==> src/rtl/elastic_buffer_pkg.sv <==
// Shared parameters and state encoding for the elastic buffer / fork / join family.
// The state enum doubles as the occupancy count so benches can scoreboard with it.
package elastic_buffer_pkg;

  localparam int DATA_WIDTH = 32;

  typedef enum logic [1:0] {
    EB_EMPTY = 2'd0,
    EB_HALF  = 2'd1,
    EB_FULL  = 2'd2
  } eb_state_t;

endpackage

==> src/rtl/elastic_buffer.sv <==
// Two-slot elastic buffer on a valid/stop handshake. Data, valid and stop are all
// driven straight from registers, which breaks the combinational stop chain upstream.
module elastic_buffer
  import elastic_buffer_pkg::*;
(
  input  logic                  clk,
  input  logic                  reset,
  input  logic [DATA_WIDTH-1:0] input_data,
  input  logic                  valid_input,
  output logic                  stop_input,
  output logic [DATA_WIDTH-1:0] output_data,
  output logic                  valid_output,
  input  logic                  stop_output,
  output logic [1:0]            occupancy
);

  eb_state_t             r_state;
  logic [DATA_WIDTH-1:0] r_main;
  logic [DATA_WIDTH-1:0] r_aux;

  logic w_in_xfer;
  logic w_out_xfer;

  assign w_in_xfer  = valid_input & ~stop_input;
  assign w_out_xfer = valid_output & ~stop_output;

  always_ff @(posedge clk) begin
    if (reset) begin
      r_state <= EB_EMPTY;
      r_main  <= '0;
      r_aux   <= '0;
    end else begin
      case (r_state)
        EB_EMPTY: begin
          if (w_in_xfer) begin
            r_main  <= input_data;
            r_state <= EB_HALF;
          end
        end
        EB_HALF: begin
          // Pass-through keeps the buffer at one token and sustains full rate.
          if (w_in_xfer && w_out_xfer) begin
            r_main <= input_data;
          end else if (w_in_xfer) begin
            r_aux   <= input_data;
            r_state <= EB_FULL;
          end else if (w_out_xfer) begin
            r_state <= EB_EMPTY;
          end
        end
        EB_FULL: begin
          // Input is refused here, so only the drain side can move.
          if (w_out_xfer) begin
            r_main  <= r_aux;
            r_state <= EB_HALF;
          end
        end
        default: r_state <= EB_EMPTY;
      endcase
    end
  end

  assign valid_output = (r_state == EB_HALF) || (r_state == EB_FULL);
  assign stop_input   = (r_state == EB_FULL);
  assign output_data  = r_main;
  assign occupancy    = r_state;

endmodule

==> config.mk <==
export PLATFORM = asap7
export DESIGN_NAME = elastic_buffer
export DESIGN_NICKNAME = d
export VERILOG_FILES = /design/src/rtl/elastic_buffer_pkg.sv /design/src/rtl/elastic_buffer.sv
export SDC_FILE = /design/constraint.sdc
export NUM_CORES = 1
export LEC_CHECK = 0
export ABC_AREA = 1
export BUFFER_PORTS_ARGS = -buffer_cell BUFx3_ASAP7_75t_R
export CAP_MARGIN = 20
export CORE_MARGIN = 1
export CORE_UTILIZATION = 45
export CORNER = BC
export CTS_BUF_LIST = BUFx16f_ASAP7_75t_R
export CTS_CLUSTER_SIZE = 40
export DETAILED_ROUTE_END_ITERATION = 7
export HOLD_SLACK_MARGIN = 12.0
export PLACE_DENSITY = 0.68
export SETUP_SLACK_MARGIN = 10.0
export SYNTH_ARGS = -nofsm -noshare
export SYNTH_HDL_FRONTEND = slang
export SYNTH_SLANG_ARGS = --single-unit
==> constraint.sdc <==
# times in ps, capacitances in fF
create_clock -name clk -period 400 [get_ports clk]
set_input_delay 80 -clock clk [delete_from_list [all_inputs] [get_ports clk]]
set_output_delay 80 -clock clk [all_outputs]
set_load 3 [all_outputs]
# [After elaboration in Yosys (flattened, before gate mapping)]
# Cells that the tools add are included.
[word_totals] inputBits=36 elab_cells=32 regBits=66 out_inout_bits=36
[op_classes] reduce_logical=7 eq_ne=7 mux=10 bitwise=5
[op_table] cell="two-way mux 32 bit" count=3
[op_table] cell="one-hot mux 32 bit (3 select lines)" count=1
[op_table] cell="two-way mux 2 bit" count=5
[op_table] cell="AND reduction 4 bit" count=2
[op_table] cell="inequality test 2 bit, second input constant" count=3
[op_table] cell="one-hot mux 2 bit (3 select lines)" count=1
[op_table] cell="inequality test 3 bit, second input constant" count=1
[op_table] cell="inverter 1 bit" count=3
[op_table] cell="AND reduction 3 bit" count=1
[op_table] cell="nonzero test 3 bit" count=1
[op_table] cell="bitwise AND 1 bit" count=2
[op_table] cell="equality test 2 x 1 -> 1 bit, second input constant" count=1
[op_table] cell="equality test 2 bit, second input constant" count=1
[op_table] cell="zero test 2 bit" count=1
[op_table] cell="inequality test 2 x 1 -> 1 bit, second input constant" count=1
[op_table] cell="logical AND 1 bit" count=1
[op_table] cell="logical OR 1 bit" count=1

# [Logic depth before layout (Yosys ltp)]
# Gate-level depths: netlist of the first run.
[depth] ltp_word=7 depth_mapped=8 ltp_nobuf=6

# [Least setup slack after synthesis of the first run]
# Ideal clock, no wire load.
[synth_path] kind="input to register" start="input port reset" end="register r_aux[22]" arrival_time_ps=183.3 setup_time_ps=14.6 stages=5 setup_slack_ps=202.1 path_cell_list="BUFx2 -> INVx1 -> BUFx2 -> OAI21x1 -> AOI21x1"
[synth_lines] element="start, declared" line="elastic_buffer.sv:7" rtl="input logic reset,"
[synth_lines] element="end signal, assigned" line="elastic_buffer.sv:45" rtl="r_aux <= input_data;"
[synth_lines] element="end, declared" line="elastic_buffer.sv:19" rtl="logic [DATA_WIDTH-1:0] r_aux;"

==> results of run 1 <==
## stage by stage
| stage | hold slack, ps | std cells | instance area (um2) | total power (W) |
|---|---|---|---|---|
| after global placement | 38.27 | 500 | 60.51 | 0.0004175 |
| after CTS | 38.91 | 515 | 63.74 | 0.0007379 |
| after global routing | 39.29 | 515 | 63.74 | 0.0007517 |
| after detailed placement | 38.65 | 500 | 60.51 | 0.0004186 |
| final | 38.68 | 515 | 63.74 | 0.0007353 |
| after floorplan | 37.51 | 375 | 54.51 | 0.0003866 |
## cell families after synthesis
kind of cell,count (synthesis)
xor gates and xnor gates,1
and+or+nand+nor,74
buffers and inverters,72
DFF,66
AOI/OAI and AO/OA,162
## critical path: stages
cell and delay [ps]:
BUFx3 42, INVx1 93, BUFx6f 38, OAI21x1 15
AOI21x1 12
## layout make-up
class                           count  area (um2)
Clock buffer                        9       2.887
Clock inverter                      6      0.3499
Fill cell                         625       54.65
Inverter                           38       1.808
Multi-Input combinational cell    237       30.09
Sequential cell                    66       19.25
Tap cell                           80       2.333
Timing Repair Buffer               79       7.028
## power groups by stage
stage / Combinational [W] / Clock (W) / Sequential (W)
finish: 0.000135 / 0.000323 / 0.000277
global route: 0.000141 / 0.000333 / 0.000277
CTS: 0.000136 / 0.000324 / 0.000277
detailed placement: 0.000136 / 0 / 0.000283
global placement: 0.000135 / 0 / 0.000283
floorplan: 0.000106 / 0 / 0.000281
## final timing paths
path | to
setup / recovery | r_aux[4]
hold / removal | r_aux[26]
setup reg to reg | output_data[22]
hold reg to reg | r_aux[26]
## registers in the layout, indices dropped and copies added, names as in the netlist
name	cells
occupancy	2
output_data	32
r_aux	32
## routing by layer
layer,vias up,track usage,share of wire
M6,0,0,0
M4,51,0.02178,0.074
M5,0,0.03040,0.045
M1,1362,-,-
M2,1906,0.1631,0.39
M3,152,0.1494,0.49
M7,-,0,0
## cells in the final DEF, fill, tap and decap left out, drive strengths merged
cell	count
AND2	1
NOR2	1
XOR2	1
DFFHQN	66
OA21	1
AOI21	65
OAI21	96
NAND3	33
NAND2	38
BUF	88
AND3	1
INV	44
==> parameters.txt, run 1 <==
Parameter                              Value

STA
  Worst clock skew ... 3.405 ps
  Final worst slack ... 120.5 ps
  Slew at the pin with the worst max-slew slack ... 150.9 ps
  Tmin final ... 279.5 ps
  Total negative setup slack ... 0 ps
  Share of the clock period used by the worst path after layout ... 0.6986
  Max frequency ... 3578 MHz
  Total setup violations reported at the end of the flow ... 0
  Max-slew headroom at the worst pin ... 0.5285
  Number of failing hold endpoints at the final stage ... 0
  Setup repair after global routing missed its margin ... false
  Final-report max-slew violation count ... 0

Clocking
  Post-CTS Setup Bufs ... 0
  Maximum count of clock buffers along a single path ... 2
  Clock transition time at the flip-flop clock pins of the worst setup and hold paths ... 8 ps
  Root buf cell ... BUFx16f
  Number of buffers added to fix hold violations after cts ... 0
  Clock Latency Late Sink ... 37 ps
  Resized cells post-CTS ... 0
  TritonCTS clock tree ... built
  Number of buffers created by CTS ... 9
  Clock tree sinks ... 66
  H-tree level count ... 3

Power
  Static leakage ... 37.25 nW
  Part of the power in the clock network ... 0.440
  Sequential share of power ... 0.377
  Power density cells ... 11540 nW/um2
  Net Switching ... 0.0002070 W
  Internal power summed over all cells ... 0.0005283 W
  Combinational Power Share ... 0.183
  Share of total power consumed by net switching ... 0.2815
  Worst ir drop on vdd ... 5922 uV

Synth
  Share of the synthesized area in compound gates (AO/OA/AOI/OAI) ... 0.3463
  Synthesized flop and latch total ... 66
  Most instantiated flip-flop cell in the synthesis netlist ... DFFHQNx1
  Count of cell types in the netlist ... 21
  Post-synth design cell area ... 54.52 um2
  Synth warn ... 1
  Synth area leaders ... DFFHQNx1, OAI21x1, AOI21x1, NAND3x1, NAND2x2
  List of most frequent post-synthesis cells ... OAI21x1, DFFHQNx1, AOI21x1
  Fraction of post-synthesis cell area in the top cell type by area ... 0.3530
  Post-Synthesis Cells ... 375
  Main combinational cell family by area after synthesis ... compound AO/OA/AOI/OAI gates
  Cell with the most instances after synthesis ... OAI21x1
  Post-synthesis average cell area ... 0.1454 um2
  Share of async-settable or async-resettable flops after synthesis ... 0
  Adder and majority gate portion of the synthesized area ... 0
  Net count after synthesis ... 411
  Area share of and/or/nand/nor cells after synthesis ... 0.2017
  Parity-gate share of the synthesized area counting xor and xnor cells ... 0.002942
  Sequential cell area fraction in the yosys report ... 0.3530
  Largest area contributor in the synthesized netlist ... DFFHQNx1

Route
  Total Wirelength ... 980 um
  Routed via count ... 3471
  Remaining antenna violation count after routing ... 0
  Iteration count of the initial detailed-routing pass ... 4
  Wire per inst ... 1.903 um
  Post-DR vias/cell ... 6.740
  WL M4 ... 73 um
  Wl on M2 ... 383 um
  DRC violations left ... 0
  Total M3 wirelength after detailed routing ... 478 um
  Starting DRC count in detailed routing ... 37

Worst hold path
  HP Start ... r_aux[26]
  Worst hold-check path type ... reg -> reg
  Cell count of the worst hold path ... 1

Placed design
  Placer's final routability congestion estimate ... 0.5448
  Port Buf Inserts ... 71
  Post-Place Setup Slack ... 91.42 ps
  Half-perimeter wire length of the detailed placement result ... 656.7 um

GRT
  Number of global-route vias before repair ... 3431
  Global-route wire length before repair ... 1611 um
  GRT Resource Usage Total ... 0.07457
  Maximum number of pins on one net before global-route repair ... 66
  Global route overflow ... 0

Final layout
  Ratio of cells with drive above 1 in the final layout ... 0.3057
  Final core area utilization ... 0.5384
  Area growth from synthesis to final layout ... 16.93%
  Number of nets in the final layout ... 467
  # diodes ... 0

Critical path
  Worst reg2reg path startpoint ... occupancy[0]
  FF-to-FF path depth ... 7
  Nature of the critical path startpoint ... input port
  Data required time at the worst endpoint ... 422 ps
  Maximum fanout along the worst path ... 34
  Worst Setup SP ... reset
  Worst Path Arrival ... 301 ps
  FF-to-FF setup slack ... 133 ps
  Worst Setup Path Type ... in -> reg
  Nature of the critical path endpoint ... flip-flop

Floorplanning
  Overall die width ... 13.01 um
  Die height ... 13.01 um
  I/O pin count ... 72
  Core area ... 118.4 um2
  Starting density of the core ... 0.4605
  Die ar. ... 169.2 um2
  Number of cell rows ... 40

Run
  Number of maximum-capacitance violations ... 0

Status
  Result of the run ... finished clean
No activity file was read; power rests on OpenSTA's default activity.
==> inputs of run 2 (changes only) <==
==> constraint.sdc (replaced) <==
# times in ps, capacitances in fF
create_clock -name clk -period 290 [get_ports clk]
set_input_delay 58 -clock clk [delete_from_list [all_inputs] [get_ports clk]]
set_output_delay 58 -clock clk [all_outputs]
set_load 3 [all_outputs]
==> run 2 against run 1 <==
- sequential share of layout area shrank 0.11 points
- combinational power increased by 38%
- die area unchanged
- critical path depth down 2
- utilization increased by 0.20 points
- count of clock-buffer cells in the layout unchanged
- design area rose by 0.37%
- power grew 36%
- first-iteration DRC count rose by 11%
- non-clock buffer count up 3
- critical endpoint is now occupancy[0]
==> parameters.txt, run 2 (synthesized netlist as in run 1, its figures left out) <==
Parameter                              Value

Status
  Result of the run ... finished clean

Clocking
  TritonCTS clock tree ... built
  H-tree level count ... 3 (unchanged)
  Clock transition time at the flip-flop clock pins of the worst setup and hold paths ... 9 ps (about the same)
  Resized cells post-CTS ... 0 (unchanged)
  Root buf cell ... BUFx16f
  Clock Latency Late Sink ... 37 ps (about the same)
  Maximum count of clock buffers along a single path ... 2 (unchanged)
  Number of buffers added to fix hold violations after cts ... 0 (unchanged)
  Post-CTS Setup Bufs ... 0 (unchanged)
  Clock tree sinks ... 66 (unchanged)
  Number of buffers created by CTS ... 9 (unchanged)

Route
  Wire per inst ... 1.878 um (-1.3%)
  Routed via count ... 3464 (-0.20%)
  Starting DRC count in detailed routing ... 41 (+11%)
  DRC violations left ... 0 (unchanged)
  Iteration count of the initial detailed-routing pass ... 3 (-1)
  Total Wirelength ... 969 um (-1.1%)
  Remaining antenna violation count after routing ... 0 (unchanged)
  Post-DR vias/cell ... 6.713 (-0.40%)

Critical path
  Worst reg2reg path startpoint ... occupancy[0]
  Worst Setup Path Type ... reg -> out
  Nature of the critical path startpoint ... flip-flop
  Maximum fanout along the worst path ... 19 (-44%)
  Nature of the critical path endpoint ... output pin
  FF-to-FF path depth ... 5 (-2)
  Data required time at the worst endpoint ... 232 ps (-190 ps)
  FF-to-FF setup slack ... 57 ps (-76 ps)
  Endpoint of the lowest-slack register-to-register path ... output_data[4]
  Worst Path Arrival ... 197 ps (-105 ps)

STA
  Setup repair after global routing missed its margin ... false
  Max frequency ... 3929 MHz
  Final-report max-slew violation count ... 0 (unchanged)
  Max-slew headroom at the worst pin ... 0.6167 (+0.08827)
  Worst clock skew ... 3.165 ps (-0.2398 ps)
  Total setup violations reported at the end of the flow ... 0 (unchanged)
  Number of failing hold endpoints at the final stage ... 0 (unchanged)
  Share of the clock period used by the worst path after layout ... 0.8777
  Slew at the pin with the worst max-slew slack ... 122.6 ps (-28.25 ps)
  Total negative setup slack ... 0 ps (unchanged)
  Fin Hold WS ... 34.88 ps (-3.801 ps)
  Tmin final ... 254.5 ps

Floorplanning
  Die height ... 13.01 um (unchanged)
  Starting density of the core ... 0.4605 (unchanged)
  I/O pin count ... 72 (unchanged)
  Die ar. ... 169.2 um2 (unchanged)
  Overall die width ... 13.01 um (unchanged)
  Core area ... 118.4 um2 (unchanged)
  Number of cell rows ... 40 (unchanged)

Final layout
  # diodes ... 0 (unchanged)
  Final Non-Filler Cells ... 516 (+0.19%)
  Leading cell type in the layout, fill and taps excluded ... OAI21x1
  Most frequent cells in the layout ... OAI21x1, BUFx3, DFFHQNx1, AOI21x1, INVx1
  Ratio of cells with drive above 1 in the final layout ... 0.3050 (-0.0007013)
  Number of nets in the final layout ... 470 (+0.64%)
  Final core area utilization ... 0.5404 (+0.001970)
  Area growth from synthesis to final layout ... 17.36%

Worst hold path
  Endpoint, Worst Hold ... r_aux[11]
  Worst hold-check path type ... in -> reg
  Cell count of the worst hold path ... 3 (+2)
  HP Start ... input_data[11]

Placed design
  Cell count after placement ... 503 (+0.60%)
  Half-perimeter wire length of the detailed placement result ... 649.9 um (-1.0%)
  Port Buf Inserts ... 71 (unchanged)
  Placer's final routability congestion estimate ... 0.5338 (-2.0%)

Power
  Power density cells ... 15670 nW/um2 (+36%)
  Sum of internal, switching and leakage power ... 0.001002 W (+36%)
  Worst ir drop on vdd ... 7010 uV (+18%)
  Static leakage ... 37.72 nW (+1.3%)

GRT
  Global route overflow ... 0 (unchanged)
  Global-route wire length before repair ... 1610 um (about the same)
  Number of global-route vias before repair ... 3308 (-3.6%)
  GRT Resource Usage Total ... 0.07658 (+0.002018)
  Maximum number of pins on one net before global-route repair ... 43 (-35%)

Run
  Number of maximum-capacitance violations ... 0 (unchanged)
-- run 2: layout make-up --
class                      count  area, um2
multi-input combinational    237      30.09
tap                           80      2.333
clock inverter                 4     0.2041
sequential                    66      19.25
fill                         634      54.41
clock buffer                   9      2.887
inverter                      38      1.808
timing repair buffer          82      7.407
-- run 2: routing by layer --
metal  wire [um]  GRT usage  part of all wire
M5            37    0.03139             0.038
M7             0          0                 0
M2           375     0.1710              0.39
M4            81    0.02824             0.084
M3           474     0.1461              0.49
M6             0          0                 0
-- run 2: metrics by stage --
stage | worst slack (ps) | area (um2)
6_report | 35.46 | 63.98
5_1_grt | 30.23 | 63.98
4_1_cts | 35.32 | 63.98
3_5_place_dp | 54.49 | 60.89
3_3_place_gp | 56.35 | 60.89
2_1_floorplan | 114.1 | 54.51
-- run 2: worst max-delay path, cell delays in order, from the launching register on --
cell and delay (ps):
DFFHQNx1 71, INVx8 20, BUFx3 34, BUFx3 26
-- run 2: worst max path at each step --
| stage | end | slack (ps) | depth (start not counted) | startpoint |
|---|---|---|---|---|
| finish | occupancy[0] | 35 | 3 | occupancy[0] |
| global placement | occupancy[0] | 56 | 6 | stop_output |
| CTS | occupancy[0] | 35 | 3 | occupancy[0] |
| detailed placement | occupancy[0] | 54 | 6 | stop_output |
| global route | occupancy[0] | 30 | 3 | occupancy[0] |
| floorplan | r_aux[22] | 114 | 5 | reset |
-- run 2: where the power goes --
part	leakage, nW	total, W	internal (W)	switching, W
Sequential	10.8	0.000382	0.000371	0.0000111
Combinational	23.9	0.000186	0.0000703	0.000116
Clock	3.03	0.000434	0.000284	0.000150
==> inputs of run 3 (changes only) <==
==> constraint.sdc (replaced) <==
# times in ps, capacitances in fF
create_clock -name clk -period 290 [get_ports clk]
set_input_delay 58 -clock clk [delete_from_list [all_inputs] [get_ports clk]]
set_output_delay 58 -clock clk [all_outputs]
set_load 1 [all_outputs]
==> run 3 against run 2 <==
- sequential cell count did not move
- power rose by 7.0%
- register-to-register slack gained 9.7 ps
- combinational power fell by 5%
- cell count is 0.58% higher
- sequential share of layout area shrank 0.31 points
- wire length rose by 0.62%
- global-route usage up 0.075 points
- die area stayed put
- non-clock buffer count unchanged
==> parameters.txt, run 3 (synthesized netlist as in run 1, its figures left out) <==
Parameter                              Value

Status
  Result of the run ... finished clean

Power
  Static leakage ... 38.13 nW (+1.1%)
  Power density cells ... 16600 nW/um2 (+5.9%)
  Worst ir drop on vdd ... 7725 uV (+10%)

Route
  DRC violations left ... 0 (unchanged)
  Total Wirelength ... 975 um (+0.62%)
  Post-DR vias/cell ... 6.609 (-1.6%)
  Starting DRC count in detailed routing ... 45 (+9.8%)
  Remaining antenna violation count after routing ... 0 (unchanged)
  Routed via count ... 3430 (-0.98%)
  Wire per inst ... 1.879 um (about the same)
  Iteration count of the initial detailed-routing pass ... 3 (unchanged)

STA
  Share of the clock period used by the worst path after layout ... 0.8850 (+0.007288)
  Total negative setup slack ... 0 ps (unchanged)
  Fin Hold WS ... 36.03 ps (+1.151 ps)
  Final-report max-slew violation count ... 0 (unchanged)
  Setup repair after global routing missed its margin ... false
  Max-slew headroom at the worst pin ... 0.6042 (-0.01255)
  Max frequency ... 3896 MHz (-0.82%)
  Number of failing hold endpoints at the final stage ... 0 (unchanged)
  Tmin final ... 256.7 ps (+2.113 ps)
  Slew at the pin with the worst max-slew slack ... 126.7 ps (+4.017 ps)
  Total setup violations reported at the end of the flow ... 0 (unchanged)
  Final worst slack ... 33.35 ps (-2.114 ps)
  Worst clock skew ... 2.663 ps (-0.5023 ps)

Critical path
  Nature of the critical path startpoint ... flip-flop
  Worst reg2reg path startpoint ... occupancy[0]
  FF-to-FF setup slack ... 67 ps (+10 ps)
  FF-to-FF path depth ... 6 (+1)
  Nature of the critical path endpoint ... output pin
  Worst Path Arrival ... 199 ps (+2 ps)
  Worst Setup Path Type ... reg -> out
  Data required time at the worst endpoint ... 232 ps (about the same)
  Maximum fanout along the worst path ... 19 (unchanged)
  Endpoint of the lowest-slack register-to-register path ... output_data[24]

Final layout
  Most frequent cells in the layout ... OAI21x1, BUFx3, DFFHQNx1, AOI21x1, INVx1
  Leading cell type in the layout, fill and taps excluded ... OAI21x1
  Final Non-Filler Cells ... 519 (+0.58%)
  Final core area utilization ... 0.5461 (+0.005665)
  Area growth from synthesis to final layout ... 18.59%
  Number of nets in the final layout ... 470 (unchanged)
  Ratio of cells with drive above 1 in the final layout ... 0.3121 (+0.007027)
  # diodes ... 0 (unchanged)

Floorplanning
  Starting density of the core ... 0.4605 (unchanged)
  Die height ... 13.01 um (unchanged)
  Die ar. ... 169.2 um2 (unchanged)
  Overall die width ... 13.01 um (unchanged)
  Number of cell rows ... 40 (unchanged)
  I/O pin count ... 72 (unchanged)
  Core area ... 118.4 um2 (unchanged)

Clocking
  Maximum count of clock buffers along a single path ... 2 (unchanged)
  Number of buffers added to fix hold violations after cts ... 0 (unchanged)
  Root buf cell ... BUFx16f
  Post-CTS Setup Bufs ... 0 (unchanged)
  Clock transition time at the flip-flop clock pins of the worst setup and hold paths ... 9 ps (about the same)
  TritonCTS clock tree ... built
  Resized cells post-CTS ... 0 (unchanged)
  Number of buffers created by CTS ... 9 (unchanged)
  Clock Latency Late Sink ... 37 ps (about the same)
  Clock tree sinks ... 66 (unchanged)
  H-tree level count ... 3 (unchanged)

Placed design
  Port Buf Inserts ... 71 (unchanged)
  Placer's final routability congestion estimate ... 0.5184 (-2.9%)
  Half-perimeter wire length of the detailed placement result ... 660.5 um (+1.6%)
  Post-Place Setup Slack ... 67.57 ps (+13.09 ps)
  Cell count after placement ... 503 (unchanged)

GRT
  GRT Resource Usage Total ... 0.07733 (+0.0007460)
  Global-route wire length before repair ... 1660 um (+3.1%)
  Global route overflow ... 0 (unchanged)
  Maximum number of pins on one net before global-route repair ... 66 (+53%)
  Number of global-route vias before repair ... 3393 (+2.6%)

Run
  Number of maximum-capacitance violations ... 0 (unchanged)

Worst hold path
  Endpoint, Worst Hold ... r_aux[12]
  HP Start ... input_data[12]
  Worst hold-check path type ... in -> reg
  Cell count of the worst hold path ... 3 (unchanged)
## run 3: layer usage
metal,wire [um],track usage
M7,0,0
M6,0,0
M5,39,0.02892
M4,72,0.02154
M3,472,0.1474
M2,390,0.1811
## run 3: report_power, final
group	leakage (nW)	switching [W]	internal, W
Sequential	10.8	0.0000116	0.000371
Combinational	23.6	0.000107	0.0000699
Clock	3.75	0.000165	0.000348
Total	38.1	0.000284	0.000789
## run 3: cell type report
class	instances	area [um2]
fill	606	53.74
multi-input combinational	237	30.09
sequential	66	19.25
timing repair buffer	82	7.348
clock buffer	11	3.528
tap	80	2.333
inverter	38	1.808
clock inverter	5	0.2916
## run 3: how the worst max path moves through the flow
stage               cells after the start               to  slack (ps)    startpoint
finish                                  3     occupancy[0]          33  occupancy[0]
global route                            3     occupancy[0]          29  occupancy[0]
CTS                                     3     occupancy[0]          37  occupancy[0]
detailed placement                      6  output_data[11]          68  occupancy[0]
global placement                        6  output_data[20]          69  occupancy[0]
floorplan                               5        r_aux[22]         114         reset
## run 3: worst max-delay path, cell delays in order, from the launching register on
cell,delay [ps]
DFFHQNx1,71
INVx8,20
BUFx3,38
BUFx3,23
## run 3: through the flow
stage / cell area (um2) / total power [W]
finish: 64.65 / 0.001073
global route: 64.65 / 0.001097
CTS: 64.65 / 0.001078
detailed placement: 60.83 / 0.0005685
global placement: 60.83 / 0.0005674
floorplan: 54.51 / 0.0005244
